File: src/rtl/hazard_pkg.sv
// Shared types for the decode-stage hazard scoreboard.
package hazard_pkg;

  localparam int unsigned REG_ADDR_W = 5;

  typedef struct packed {
    logic                  valid;
    logic                  wb_en;
    logic                  mem_r_en;
    logic [REG_ADDR_W-1:0] dest;
  } sb_entry_t;

  localparam int unsigned SB_ENTRY_W = $bits(sb_entry_t);

  localparam sb_entry_t SB_BUBBLE = '0;

endpackage

File: src/rtl/sb_match.sv
// Compares one in-flight destination against both ID source fields.
module sb_match
  import hazard_pkg::*;
(
  input  logic [SB_ENTRY_W-1:0] entry,
  input  logic [REG_ADDR_W-1:0] src1,
  input  logic [REG_ADDR_W-1:0] src2,
  input  logic                  use1,
  input  logic                  use2,
  output logic [1:0]            match
);

  sb_entry_t e;
  logic      writes;

  // r0 is never a real write target, so it can never conflict
  always_comb begin
    e        = sb_entry_t'(entry);
    writes   = e.valid & e.wb_en & (e.dest != '0);
    match[0] = use1 & writes & (e.dest == src1);
    match[1] = use2 & writes & (e.dest == src2);
  end

endmodule

File: src/rtl/hazard_scoreboard.sv
// Decode-stage RAW hazard detector with a shift-register destination tracker.
module hazard_scoreboard
  import hazard_pkg::*;
#(
  parameter int unsigned PIPE_DEPTH = 2,
  parameter int unsigned FWD_EN     = 0,
  parameter int unsigned CNT_W      = 16
) (
  input  logic                            clk,
  input  logic                            rst,
  input  logic                            id_valid,
  input  logic [REG_ADDR_W-1:0]           id_src1,
  input  logic [REG_ADDR_W-1:0]           id_src2,
  input  logic                            id_single_src,
  input  logic                            id_store_bne,
  input  logic [REG_ADDR_W-1:0]           id_dest,
  input  logic                            id_wb_en,
  input  logic                            id_mem_r_en,
  input  logic                            flush,
  input  logic                            freeze,
  output logic                            hazard_detected,
  output logic [$clog2(PIPE_DEPTH+1)-1:0] in_flight,
  output logic [CNT_W-1:0]                stall_count
);

  localparam int unsigned IF_W = $clog2(PIPE_DEPTH + 1);

  sb_entry_t                 entries     [PIPE_DEPTH];
  sb_entry_t                 entries_nxt [PIPE_DEPTH];
  logic [PIPE_DEPTH-1:0][1:0] match;
  logic                      use1;
  logic                      use2;
  logic                      raw_hazard;
  logic [IF_W-1:0]           in_flight_nxt;

  assign use1 = id_valid;
  assign use2 = id_valid & (~id_single_src | id_store_bne);

  for (genvar g = 0; g < PIPE_DEPTH; g++) begin : g_match
    sb_match u_match (
      .entry (entries[g]),
      .src1  (id_src1),
      .src2  (id_src2),
      .use1  (use1),
      .use2  (use2),
      .match (match[g])
    );
  end

  // Stall decision: all stages without forwarding, load-use on EXE only with it
  always_comb begin
    raw_hazard = 1'b0;
    if (FWD_EN != 0) begin
      raw_hazard = entries[0].mem_r_en & (|match[0]);
    end else begin
      for (int unsigned i = 0; i < PIPE_DEPTH; i++) begin
        raw_hazard = raw_hazard | (|match[i]);
      end
    end
    hazard_detected = raw_hazard & ~rst;
  end

  // Next tracker contents and the writer count they imply
  always_comb begin
    for (int unsigned i = 1; i < PIPE_DEPTH; i++) begin
      entries_nxt[i] = entries[i-1];
    end
    if (hazard_detected | flush | ~id_valid) begin
      entries_nxt[0] = SB_BUBBLE;
    end else begin
      entries_nxt[0] = '{valid: 1'b1, wb_en: id_wb_en, mem_r_en: id_mem_r_en, dest: id_dest};
    end
    in_flight_nxt = '0;
    for (int unsigned i = 0; i < PIPE_DEPTH; i++) begin
      in_flight_nxt = in_flight_nxt + IF_W'(entries_nxt[i].valid & entries_nxt[i].wb_en);
    end
  end

  // Tracker, writer count and saturating stall counter; freeze holds everything
  always_ff @(posedge clk) begin
    if (rst) begin
      for (int unsigned i = 0; i < PIPE_DEPTH; i++) begin
        entries[i] <= SB_BUBBLE;
      end
      in_flight   <= '0;
      stall_count <= '0;
    end else if (!freeze) begin
      for (int unsigned i = 0; i < PIPE_DEPTH; i++) begin
        entries[i] <= entries_nxt[i];
      end
      in_flight <= in_flight_nxt;
      if (hazard_detected && (stall_count != '1)) begin
        stall_count <= stall_count + CNT_W'(1);
      end
    end
  end

endmodule

File: config.mk
export PLATFORM = ihp-sg13g2
export DESIGN_NAME = hazard_scoreboard
export DESIGN_NICKNAME = d
export VERILOG_FILES = /design/src/rtl/hazard_pkg.sv /design/src/rtl/sb_match.sv /design/src/rtl/hazard_scoreboard.sv
export SDC_FILE = /design/constraint.sdc
export NUM_CORES = 1
export LEC_CHECK = 0
export BUFFER_PORTS_ARGS = -buffer_cell sg13g2_buf_2
export CAP_MARGIN = 20
export CORE_MARGIN = 25
export CORE_UTILIZATION = 60
export CTS_CLUSTER_DIAMETER = 50
export CTS_CLUSTER_SIZE = 4
export DETAILED_ROUTE_END_ITERATION = 8
export MAX_ROUTING_LAYER = Metal4
export PLACE_DENSITY = 0.95
export SLEW_MARGIN = 10
export SYNTH_ARGS = -nofsm -noshare
export SYNTH_HDL_FRONTEND = slang
export SYNTH_SLANG_ARGS = --single-unit
File: constraint.sdc
create_clock -name clk -period 2.9 [get_ports clk]
set_input_delay 0.58 -clock clk [delete_from_list [all_inputs] [get_ports clk]]
set_output_delay 0.58 -clock clk [all_outputs]
set_load 0.01 [all_outputs]
==> flow_metrics.py, run 1 <==
metrics = {
    "power_and_ir_drop": {
        "switching_power_w": 0.000129,
        "clkPwrFrac": 0.241,
        "comb_power_share": 0.059,
        "p_int_w": 0.000736,
        "p_total_w": 0.000865,
        "pwr_density_cell_nw_per_um2": 210,
        "vdd_drop_max_mv": 1.61,
        "switching_share": 0.149,
        "leakage_nw": 103,
        "p_seq_frac": 0.700,
    },
    "sta": {
        "maxSlewViolCount": 0,
        "tightest_slew_ns": 0.478,
        "drv_fanout": 0,
        "period_needed_ns": 2.06,
        "grt_setup_unrepaired": "no",
        "hold_viol": 0,
        "fin_skew_ns": 0.00361,
        "fin_tns_setup_ns": 0,
        "relSlewSlack": 0.809,
        "max_freq_mhz": 486,
        "period_share": 0.709,
        "setup_viol": 0,
    },
    "clock_tree": {
        "clk_path_buf_depth": 2,
        "clock_latency_ns": 0.21,
        "cts_resized": 0,
        "cts.clk_slew.worst_paths_ns": 0.03,
        "cts_setup_buffers": 0,
        "cts_root_buffer": "buf_4",
        "htree_levels": 3,
        "cts.sinks": 32,
        "cts_buffers": 9,
        "ctsHoldBuffers": 0,
        "cts_tree": "built",
    },
    "global_routing": {
        "grt_max_degree": 9,
        "grt_pass1_wl_um": 10500,
        "antenna_found_initial": 0,
        "grt_pass1_vias": 1684,
        "overflow": 0,
        "grt_use_total": 0.0828,
    },
    "yosys": {
        "ys_types": 31,
        "ys_warn_count": 1,
        "syn_avg_cell_area_sq_um": 16.4,
        "ys_ff_latch": 32,
        "netlist_area_sq_um": 3450,
        "yosysTopAreaCell": "dfrbpq_1",
        "synthFlopType": "dfrbpq_1",
        "synth-seq-area-share": 0.454,
        "synth_top_cell_area_share": 0.454,
        "syn_inst": 211,
        "yosysMostFrequentCell": "dfrbpq_1",
        "yosys-top-cells-count": "32 x dfrbpq_1, 22 x a21oi_1, 22 x nand2_1",
        "yosys-top-cells-area": "dfrbpq_1 45%, xor2_1 7.6%, a21oi_1 5.8%",
    },
    "placed_design": {
        "dpl.hpwl_um": 5420,
        "portBuffers": 41,
        "place_congestion": 0.666,
    },
    "die": {
        "row_count": 19,
        "core_area_sq_um": 5410,
        "die_w_um": 126,
        "die_h_um": 126,
        "die_area_sq_um": 15800,
        "initial_utilization": 0.638,
        "top_level_ports": 43,
        "tap_cells": 0,
    },
    "finish": {
        "drive_above_1_share": 0.194,
        "n_antenna_cell": 0,
        "area_growth_pct": 19.6,
        "nets": 320,
    },
    "critical_path": {
        "ff2ff_path_depth": 8,
        "end_kind": "primary output",
        "r2r-start": "entries[0][2]",
        "cp.required_ns": 2.32,
        "start_kind": "input port",
        "critical_path_class": "input port to primary output",
        "critPathMaxFanout": 4,
        "r2r_slack_ns": 1.21,
        "cp.arrival_ns": 1.48,
        "r2r_end": "stall_count[3]",
    },
    "drt": {
        "drc_errors": 0,
        "wl_metal2_um": 3670,
        "wl_metal4_um": 435,
        "drt_iter0_markers": 85,
        "firstDrtPassIters": 4,
        "viasPerCell": 5.91,
        "route.final.wire_length_um": 6810,
        "antenna_left": 0,
        "wl_metal3_um": 2710,
        "vias": 1739,
        "wl_per_cell_um": 23.2,
    },
    "hold_path": {
        "worstHoldEndpoint": "in_flight[1]",
        "min_path_cells": 2,
        "min_from": "in_flight[1]",
        "hp-class": "flip-flop to flip-flop",
    },
    "run": {
        "cap_violations": 0,
    },
    "status": {
        "status": "finished, final reports clean",
    },
}
-- critical path, stage by stage --
cell and delay, ns:
buf_2 0.07, xor2_1 0.10, nor4_2 0.16, a22oi_1 0.11
nor4_2 0.22, nor2_1 0.07, nor2_1 0.06, buf_2 0.09
-- worst max-delay path by stage --
stage	start	to	slack [ns]
2_1_floorplan	id_src2[2]	hazard_detected	1.08
3_3_place_gp	id_src2[2]	hazard_detected	0.87
3_5_place_dp	id_src2[2]	stall_count[10]	0.85
4_1_cts	id_src2[2]	hazard_detected	0.85
5_1_grt	id_src2[2]	hazard_detected	0.77
6_report	id_src2[2]	hazard_detected	0.84
-- sequential cells by signal (all words and copies together), names as in the netlist --
register and cells:
entries 14, in_flight 2, stall_count 16
-- placed cells by master (no fill, tap or decap), types with 3 or more instances in the layout --
cell type	synthesis	routed
xor2_1	18	18
and3_1	3	3
nor2b_1	5	5
tiehi	1	32
nor4_1	3	3
nor3_1	3	3
a21oi_1	22	22
and2_1	3	3
or3_1	10	10
nand4_1	6	6
xnor2_1	3	3
nand2_1	22	22
nor2_1	14	14
nand3_1	8	8
buf_1	6	13
nor3_2	3	3
inv_1	6	6
buf_2	0	41
buf_4	4	9
o21ai_1	16	16
mux2_1	3	3
dfrbpq_1	32	32
a22oi_1	6	6
-- logic make-up after synthesis --
logic type	count (synthesis)	synth area share
AND/OR/NAND/NOR	90	0.257
AO/OA/AOI/OAI	47	0.131
flip-flops	32	0.454
XOR/XNOR	21	0.0883
buffers and inverters	17	0.0521
multiplexers	3	0.0158
other	1	0.00210
-- metal layers --
layer / vias to the layer above / track usage / share of wire
Metal1: 900 / - / -
Metal2: 772 / 0.157 / 0.54
Metal3: 67 / 0.0863 / 0.40
Metal4: 0 / 0.00383 / 0.064
Metal5: - / - / 0
-- stage by stage --
| step | std cells | area [sq um] | util | worst slack [ns] | hold slack (ns) |
|---|---|---|---|---|---|
| 6_report | 294 | 4130 | 0.762 | 0.844 | 0.312 |
| 5_1_grt | 294 | 4130 | 0.762 | 0.773 | 0.333 |
| 4_1_cts | 294 | 4130 | 0.762 | 0.852 | 0.310 |
| 3_5_place_dp | 285 | 4000 | 0.738 | 0.853 | 0.299 |
| 3_3_place_gp | 285 | 4000 | 0.738 | 0.867 | 0.296 |
| 2_1_floorplan | 242 | 3680 | - | 1.08 | 0.279 |
-- layout make-up --
cell class	count	area, sq um
multi-input cells	161	1700
tie cells	32	232
clock buffers	9	131
flip-flops and latches	32	1570
inverters	6	32.7
repair buffers	54	466
fillers	239	1290
-- power by group through the flow --
stage / clock network (W) / registers [W] / logic [W]
floorplan: 0 / 0.000611 / 0.0000305
global placement: 0 / 0.000611 / 0.0000477
detailed placement: 0 / 0.000612 / 0.0000496
CTS: 0.000213 / 0.000605 / 0.0000502
global route: 0.000230 / 0.000605 / 0.0000571
finish: 0.000209 / 0.000605 / 0.0000513
Power figures use the tool's default switching activity.
==> run 2, diff against run 1 <==
--- a/config.mk
+++ b/config.mk
@@ -5,15 +5,16 @@
 export SDC_FILE = /design/constraint.sdc
 export NUM_CORES = 1
 export LEC_CHECK = 0
+export ABC_AREA = 1
 export BUFFER_PORTS_ARGS = -buffer_cell sg13g2_buf_2
 export CAP_MARGIN = 20
 export CORE_MARGIN = 25
-export CORE_UTILIZATION = 60
+export CORE_UTILIZATION = 50
 export CTS_CLUSTER_DIAMETER = 50
 export CTS_CLUSTER_SIZE = 4
 export DETAILED_ROUTE_END_ITERATION = 8
 export MAX_ROUTING_LAYER = Metal4
-export PLACE_DENSITY = 0.95
+export PLACE_DENSITY = 0.88
 export SLEW_MARGIN = 10
 export SYNTH_ARGS = -nofsm -noshare
 export SYNTH_HDL_FRONTEND = slang
==> constraint.sdc (replaced) <==
create_clock -name clk -period 1.7 [get_ports clk]
set_input_delay 0.34 -clock clk [delete_from_list [all_inputs] [get_ports clk]]
set_output_delay 0.34 -clock clk [all_outputs]
set_load 0.01 [all_outputs]
==> flow_metrics.py, run 2 <==
metrics = {
    "critical_path": {
        "path_buf_inv": 1,
        "end_kind": "flip-flop",
        "r2r_end": "stall_count[5]",
        "crit_path_cell_trace": "nand2_2 > nor3_2 > nand4_1 > nor3_2 > nand3_1 > nor3_2 > nand3_1 > buf_1 > nand2_1 > nand2_1 > nand2_2 > nor2_2",
        "start_kind": "flip-flop",
        "cp-endpoint": "stall_count[5]",
        "crit_cells": 12,
        "r2r-start": "stall_count[1]",
        "startpoint": "stall_count[1]",
        "r2r_slack_ns": 0.13,
        "ff2ff_path_depth": 12,
        "cp.required_ns": 1.80,
        "slowest_delay_ns": 0.20,
        "critPathMaxFanout": 8,
        "critical_path_class": "flip-flop to flip-flop",
        "crit_top_cell": "nor3_2",
        "cp.arrival_ns": 1.67,
        "crit_family": "simple AND/OR/NAND/NOR gates",
        "cp_slowest_cell": "dfrbpq_1",
    },
    "finish": {
        "regMostFlops": "stall_count",
        "utilization": 0.638,
        "nets": 349,
        "stdcell_area_sq_um": 4130,
        "top_regs": "stall_count x16, entries x14, in_flight x2",
        "area_growth_pct": 21.9,
        "fillCellCount": 344,
        "drive_above_1_share": 0.211,
        "largest_register_ffs": 16,
        "layout_commonest_cell": "nand2_1",
        "n_antenna_cell": 0,
        "layout_common_cells": "46 x nand2_1, 42 x buf_2, 35 x inv_1",
    },
    "sta": {
        "fin_skew_ns": 0.00419,
        "grt_setup_unrepaired": "yes",
        "max_freq_mhz": 637,
        "maxSlewViolCount": 0,
        "tightest_slew_ns": 0.232,
        "setup_viol": 0,
        "drv_fanout": 0,
        "hold_viol": 0,
        "relSlewSlack": 0.908,
        "period_share": 0.924,
        "period_needed_ns": 1.57,
    },
    "die": {
        "top_level_ports": 43,
        "row_count": 21,
        "die_h_um": 132,
        "core_area_sq_um": 6480,
        "tap_cells": 0,
        "die_w_um": 132,
        "die_area_sq_um": 17500,
        "initial_utilization": 0.523,
    },
    "global_routing": {
        "grt_pass1_vias": 1705,
        "grt_pass1_wl_um": 10300,
        "grt-busiest-layer": "Metal2",
        "grt_use_total": 0.0736,
        "antenna_found_initial": 0,
        "grt_use_metal2": 0.135,
        "metal3_usage": 0.0816,
        "grt_max_degree": 9,
        "gr-usage-metal4": 0.00236,
        "overflow": 0,
    },
    "power_and_ir_drop": {
        "comb_power_share": 0.052,
        "switching_power_w": 0.000214,
        "p_seq_frac": 0.704,
        "leakage_nw": 163,
        "clkPwrFrac": 0.245,
        "p_int_w": 0.00125,
        "vdd_drop_max_mv": 2.40,
        "pwr_density_cell_nw_per_um2": 355,
        "switching_share": 0.146,
    },
    "placed_design": {
        "portBuffers": 41,
        "place_area_sq_um": 3980,
        "place_congestion": 0.642,
        "dpl.hpwl_um": 5240,
    },
    "drt": {
        "antenna_left": 0,
        "wl_metal3_um": 2750,
        "vias": 1656,
        "wl_metal4_um": 205,
        "drc_errors": 0,
        "route.final.wire_length_um": 6390,
        "firstDrtPassIters": 4,
        "wl_metal2_um": 3440,
        "wl_per_cell_um": 19.8,
        "viasPerCell": 5.13,
        "drt_iter0_markers": 95,
    },
    "yosys": {
        "netlist_area_sq_um": 3390,
        "yosys-top-cells-area": "dfrbpq_1 46%, nand2_1 9.9%, inv_1 5.6%",
        "syn_avg_cell_area_sq_um": 14.3,
        "yosysTopAreaCell": "dfrbpq_1",
        "synth_top_cell_area_share": 0.463,
        "ys_types": 24,
        "ys_ff_latch": 32,
        "yosys-top-cells-count": "46 x nand2_1, 35 x inv_1, 32 x dfrbpq_1",
        "synth-seq-area-share": 0.463,
        "ys_warn_count": 1,
        "synthFlopType": "dfrbpq_1",
        "yosysMostFrequentCell": "nand2_1",
        "syn_inst": 237,
    },
    "clock_tree": {
        "cts.clk_slew.worst_paths_ns": 0.04,
        "ctsHoldBuffers": 0,
        "cts_buffers": 9,
        "clk_path_buf_depth": 2,
        "cts_root_buffer": "buf_4",
        "cts_tree": "built",
        "cts.sinks": 32,
        "htree_levels": 3,
        "clock_latency_ns": 0.22,
    },
    "hold_path": {
        "hp-class": "input port to flip-flop",
        "min_path_cells": 3,
    },
    "run": {
        "cap_violations": 0,
    },
    "status": {
        "status": "finished, final reports clean",
    },
}
## run 2: changes by cell type after synthesis, moves of 7 or more
cell     delta
xnor2_1     +9
nand3_1     +9
inv_1      +29
a21oi_1    -10
nand2_1    +24
nand2_2     +7
xor2_1      -9
nor3_1      +7
or3_1      -10
## run 2: power groups by stage
| stage | clock [W] | combinational [W] | sequential, W |
|---|---|---|---|
| 2_1_floorplan | 0 | 0.0000441 | 0.00104 |
| 3_3_place_gp | 0 | 0.0000715 | 0.00104 |
| 3_5_place_dp | 0 | 0.0000745 | 0.00104 |
| 4_1_cts | 0.000373 | 0.0000748 | 0.00103 |
| 5_1_grt | 0.000405 | 0.0000857 | 0.00103 |
| 6_report | 0.000358 | 0.0000759 | 0.00103 |
## run 2: cell families (layout without fill, tap and decap cells)
| kind of cell | after synthesis | in the layout | share of synthesized area |
|---|---|---|---|
| buffers and inverters | 42 | 97 | 0.0803 |
| and+or+nand+nor | 111 | 111 | 0.280 |
| AOI/OAI and AO/OA | 30 | 30 | 0.0852 |
| xor gates and xnor gates | 21 | 21 | 0.0900 |
| other | 1 | 32 | 0.00214 |
| DFF | 32 | 32 | 0.463 |
## run 2: tightest hold or removal path: cells and delay by family
kind	cells	cell delay (ns)
AOI/OAI and AO/OA	1	0.04
buffers and inverters	1	0.06
and+or+nand+nor	1	0.04
## run 2: worst min-delay path by stage
| stage | from | end | slack [ns] |
|---|---|---|---|
| global placement | in_flight[1] | in_flight[1] | 0.28 |
| CTS | id_dest[1] | entries[0][1] | 0.27 |
| floorplan | entries[0][7] | entries[0][15] | 0.28 |
| detailed placement | in_flight[1] | in_flight[1] | 0.29 |
| finish | id_dest[1] | entries[0][1] | 0.28 |
| global route | id_dest[1] | entries[0][1] | 0.26 |
## run 2: what timing repair did
item,in CTS,in global routing
endpoints found under the setup margin,0,15
endpoints found under the hold margin,0,0
resized for setup,0,2
setup buffers,0,1
## run 2: through the flow
| stage | TNS, ns | hold WS, ns | total power, W | instances | setup slack (ns) |
|---|---|---|---|---|---|
| 2_1_floorplan | 0 | 0.278 | 0.00108 | 268 | 0.219 |
| 3_3_place_gp | 0 | 0.285 | 0.00111 | 313 | 0.111 |
| 3_5_place_dp | 0 | 0.287 | 0.00112 | 313 | 0.0764 |
| 4_1_cts | 0 | 0.266 | 0.00148 | 322 | 0.0611 |
| 5_1_grt | -0.0154 | 0.256 | 0.00152 | 323 | -0.0154 |
| 6_report | 0 | 0.281 | 0.00147 | 323 | 0.130 |
## run 2: final cells by class
class	instances	area, sq um	area share
timing repair buffer	52	454	0.110
sequential	32	1570	0.380
clock buffer	9	131	0.0316
multi-input combinational	162	1550	0.375
tie	32	232	0.0562
inverter	36	198	0.0479
## run 2: routing by layer
layer	share of wire	vias up
Metal1	-	921
Metal2	0.54	703
Metal3	0.43	32
Metal4	0.032	0
Metal5	0	-
==> run 3, diff against run 2 <==
--- a/config.mk
+++ b/config.mk
@@ -8,13 +8,15 @@
 export ABC_AREA = 1
 export BUFFER_PORTS_ARGS = -buffer_cell sg13g2_buf_2
 export CAP_MARGIN = 20
+export CELL_PAD_IN_SITES_DETAIL_PLACEMENT = 0
+export CELL_PAD_IN_SITES_GLOBAL_PLACEMENT = 1
 export CORE_MARGIN = 25
-export CORE_UTILIZATION = 50
+export CORE_UTILIZATION = 38
 export CTS_CLUSTER_DIAMETER = 50
 export CTS_CLUSTER_SIZE = 4
 export DETAILED_ROUTE_END_ITERATION = 8
 export MAX_ROUTING_LAYER = Metal4
-export PLACE_DENSITY = 0.88
+export PLACE_DENSITY = 0.87
 export SLEW_MARGIN = 10
 export SYNTH_ARGS = -nofsm -noshare
 export SYNTH_HDL_FRONTEND = slang
==> flow_metrics.py, run 3 (synthesized netlist as in run 2, its figures left out) <==
metrics = {
    "global_routing": {
        "antenna_found_initial": 0,
        "overflow": 0,
        "grt_pass1_vias": 1703,
        "grt_max_degree": 9,
        "grt_use_total": 0.0600,
        "grt_pass1_wl_um": 10200,
    },
    "die": {
        "die_h_um": 144,
        "row_count": 24,
        "die_area_sq_um": 20900,
        "core_area_sq_um": 8490,
        "top_level_ports": 43,
        "tap_cells": 0,
        "initial_utilization": 0.399,
        "die_w_um": 144,
    },
    "critical_path": {
        "crit_family": "simple AND/OR/NAND/NOR gates",
        "slowest_delay_ns": 0.24,
        "end_kind": "primary output",
        "critPathMaxFanout": 5,
        "critical_path_class": "flip-flop to primary output",
        "r2r-start": "stall_count[1]",
        "start_kind": "flip-flop",
        "cp_slowest_cell": "dfrbpq_1",
        "crit_path_cell_trace": "xor2_1 > nor3_1 > nand3_1 > nand2_1 > nand2_1 > nand2_1 > nand2_1 > inv_1 > buf_2",
        "cp.required_ns": 1.36,
        "path_buf_inv": 2,
        "cp.arrival_ns": 1.17,
        "ff2ff_path_depth": 11,
        "crit_top_cell": "nand2_1",
        "r2r_end": "stall_count[11]",
        "r2r_slack_ns": 0.21,
    },
    "sta": {
        "max_freq_mhz": 663,
        "tightest_slew_ns": 0.235,
        "fin_tns_setup_ns": 0,
        "setup_viol": 0,
        "relSlewSlack": 0.906,
        "grt_setup_unrepaired": "no",
        "hold_viol": 0,
        "maxSlewViolCount": 0,
        "period_share": 0.888,
        "fin_skew_ns": 0.00268,
        "drv_fanout": 0,
        "period_needed_ns": 1.51,
    },
    "hold_path": {
        "worstHoldEndpoint": "entries[0][1]",
        "min_from": "id_dest[1]",
        "hp-class": "input port to flip-flop",
        "min_path_cells": 3,
    },
    "finish": {
        "nets": 354,
        "utilization": 0.492,
        "area_growth_pct": 23.2,
        "layout_common_cells": "46 x nand2_1, 45 x buf_2, 35 x inv_1",
        "regMostFlops": "stall_count",
        "n_antenna_cell": 0,
        "top_regs": "stall_count x16, entries x14, in_flight x2",
        "drive_above_1_share": 0.223,
        "layout_commonest_cell": "nand2_1",
        "largest_register_ffs": 16,
    },
    "placed_design": {
        "portBuffers": 41,
        "dpl.hpwl_um": 5220,
        "place_congestion": 0.562,
    },
    "status": {
        "status": "finished, final reports clean",
    },
    "clock_tree": {
        "clock_latency_ns": 0.22,
        "clk_path_buf_depth": 2,
        "ctsHoldBuffers": 0,
        "htree_levels": 3,
        "cts.clk_slew.worst_paths_ns": 0.04,
        "cts.sinks": 32,
        "cts_root_buffer": "buf_4",
        "cts_buffers": 9,
        "cts_tree": "built",
    },
    "power_and_ir_drop": {
        "vdd_drop_max_mv": 4.62,
        "pwr_density_cell_nw_per_um2": 352,
        "leakage_nw": 280,
    },
    "drt": {
        "route.final.wire_length_um": 6340,
        "viasPerCell": 4.99,
        "wl_per_cell_um": 19.3,
        "drt_iter0_markers": 94,
        "antenna_left": 0,
        "drc_errors": 0,
        "vias": 1636,
        "firstDrtPassIters": 4,
    },
    "run": {
        "cap_violations": 0,
    },
}
-- run 3: tightest hold or removal path: cells and delay by family --
family                 cells  cell delay, ns
AO/OA/AOI/OAI              1            0.04
buffers and inverters      1            0.06
AND/OR/NAND/NOR            1            0.04
-- run 3: power breakdown --
group          switching [W]  internal (W)
Clock               0.000170      0.000193
Combinational      0.0000417     0.0000324
Sequential        0.00000483       0.00103
Total               0.000216       0.00125
-- run 3: per-layer routing --
layer | wire [um] | up-vias | global-route usage
Metal1 | - | 932 | -
Metal2 | 3640 | 688 | 0.114
Metal3 | 2630 | 16 | 0.0643
Metal4 | 72 | 0 | 0
Metal5 | 0 | - | -
-- run 3: metrics by stage --
| step | instances | worst slack [ns] | area [sq um] | power [W] | hold slack (ns) |
|---|---|---|---|---|---|
| floorplan | 268 | 0.219 | 3610 | 0.00108 | 0.278 |
| global placement | 315 | 0.153 | 4000 | 0.00112 | 0.285 |
| detailed placement | 315 | 0.116 | 4000 | 0.00112 | 0.291 |
| CTS | 324 | 0.111 | 4130 | 0.00148 | 0.283 |
| global route | 328 | 0.000573 | 4170 | 0.00152 | 0.284 |
| finish | 328 | 0.191 | 4170 | 0.00147 | 0.288 |
-- run 3: layout make-up --
cell class	instances	area, sq um
sequential	32	1570
fill	541	4320
inverter	36	198
timing repair buffer	57	495
tie	32	232
multi-input combinational	162	1550
clock buffer	9	131
-- run 3: how the worst max path moves through the flow --
stage / start / end / cells past startpoint
3_3_place_gp: id_src2[3] / stall_count[8] / 15
2_1_floorplan: stall_count[1] / stall_count[8] / 12
5_1_grt: stall_count[1] / stall_count[10] / 11
3_5_place_dp: id_src2[3] / stall_count[8] / 15
6_report: entries[0][4] / hazard_detected / 9
4_1_cts: stall_count[1] / stall_count[12] / 11
-- run 3: what timing repair did --
action / 4_1_cts / 5_1_grt
resized for setup: 0 / 5
setup buffers: 0 / 4
setup endpoints to repair: 0 / 16
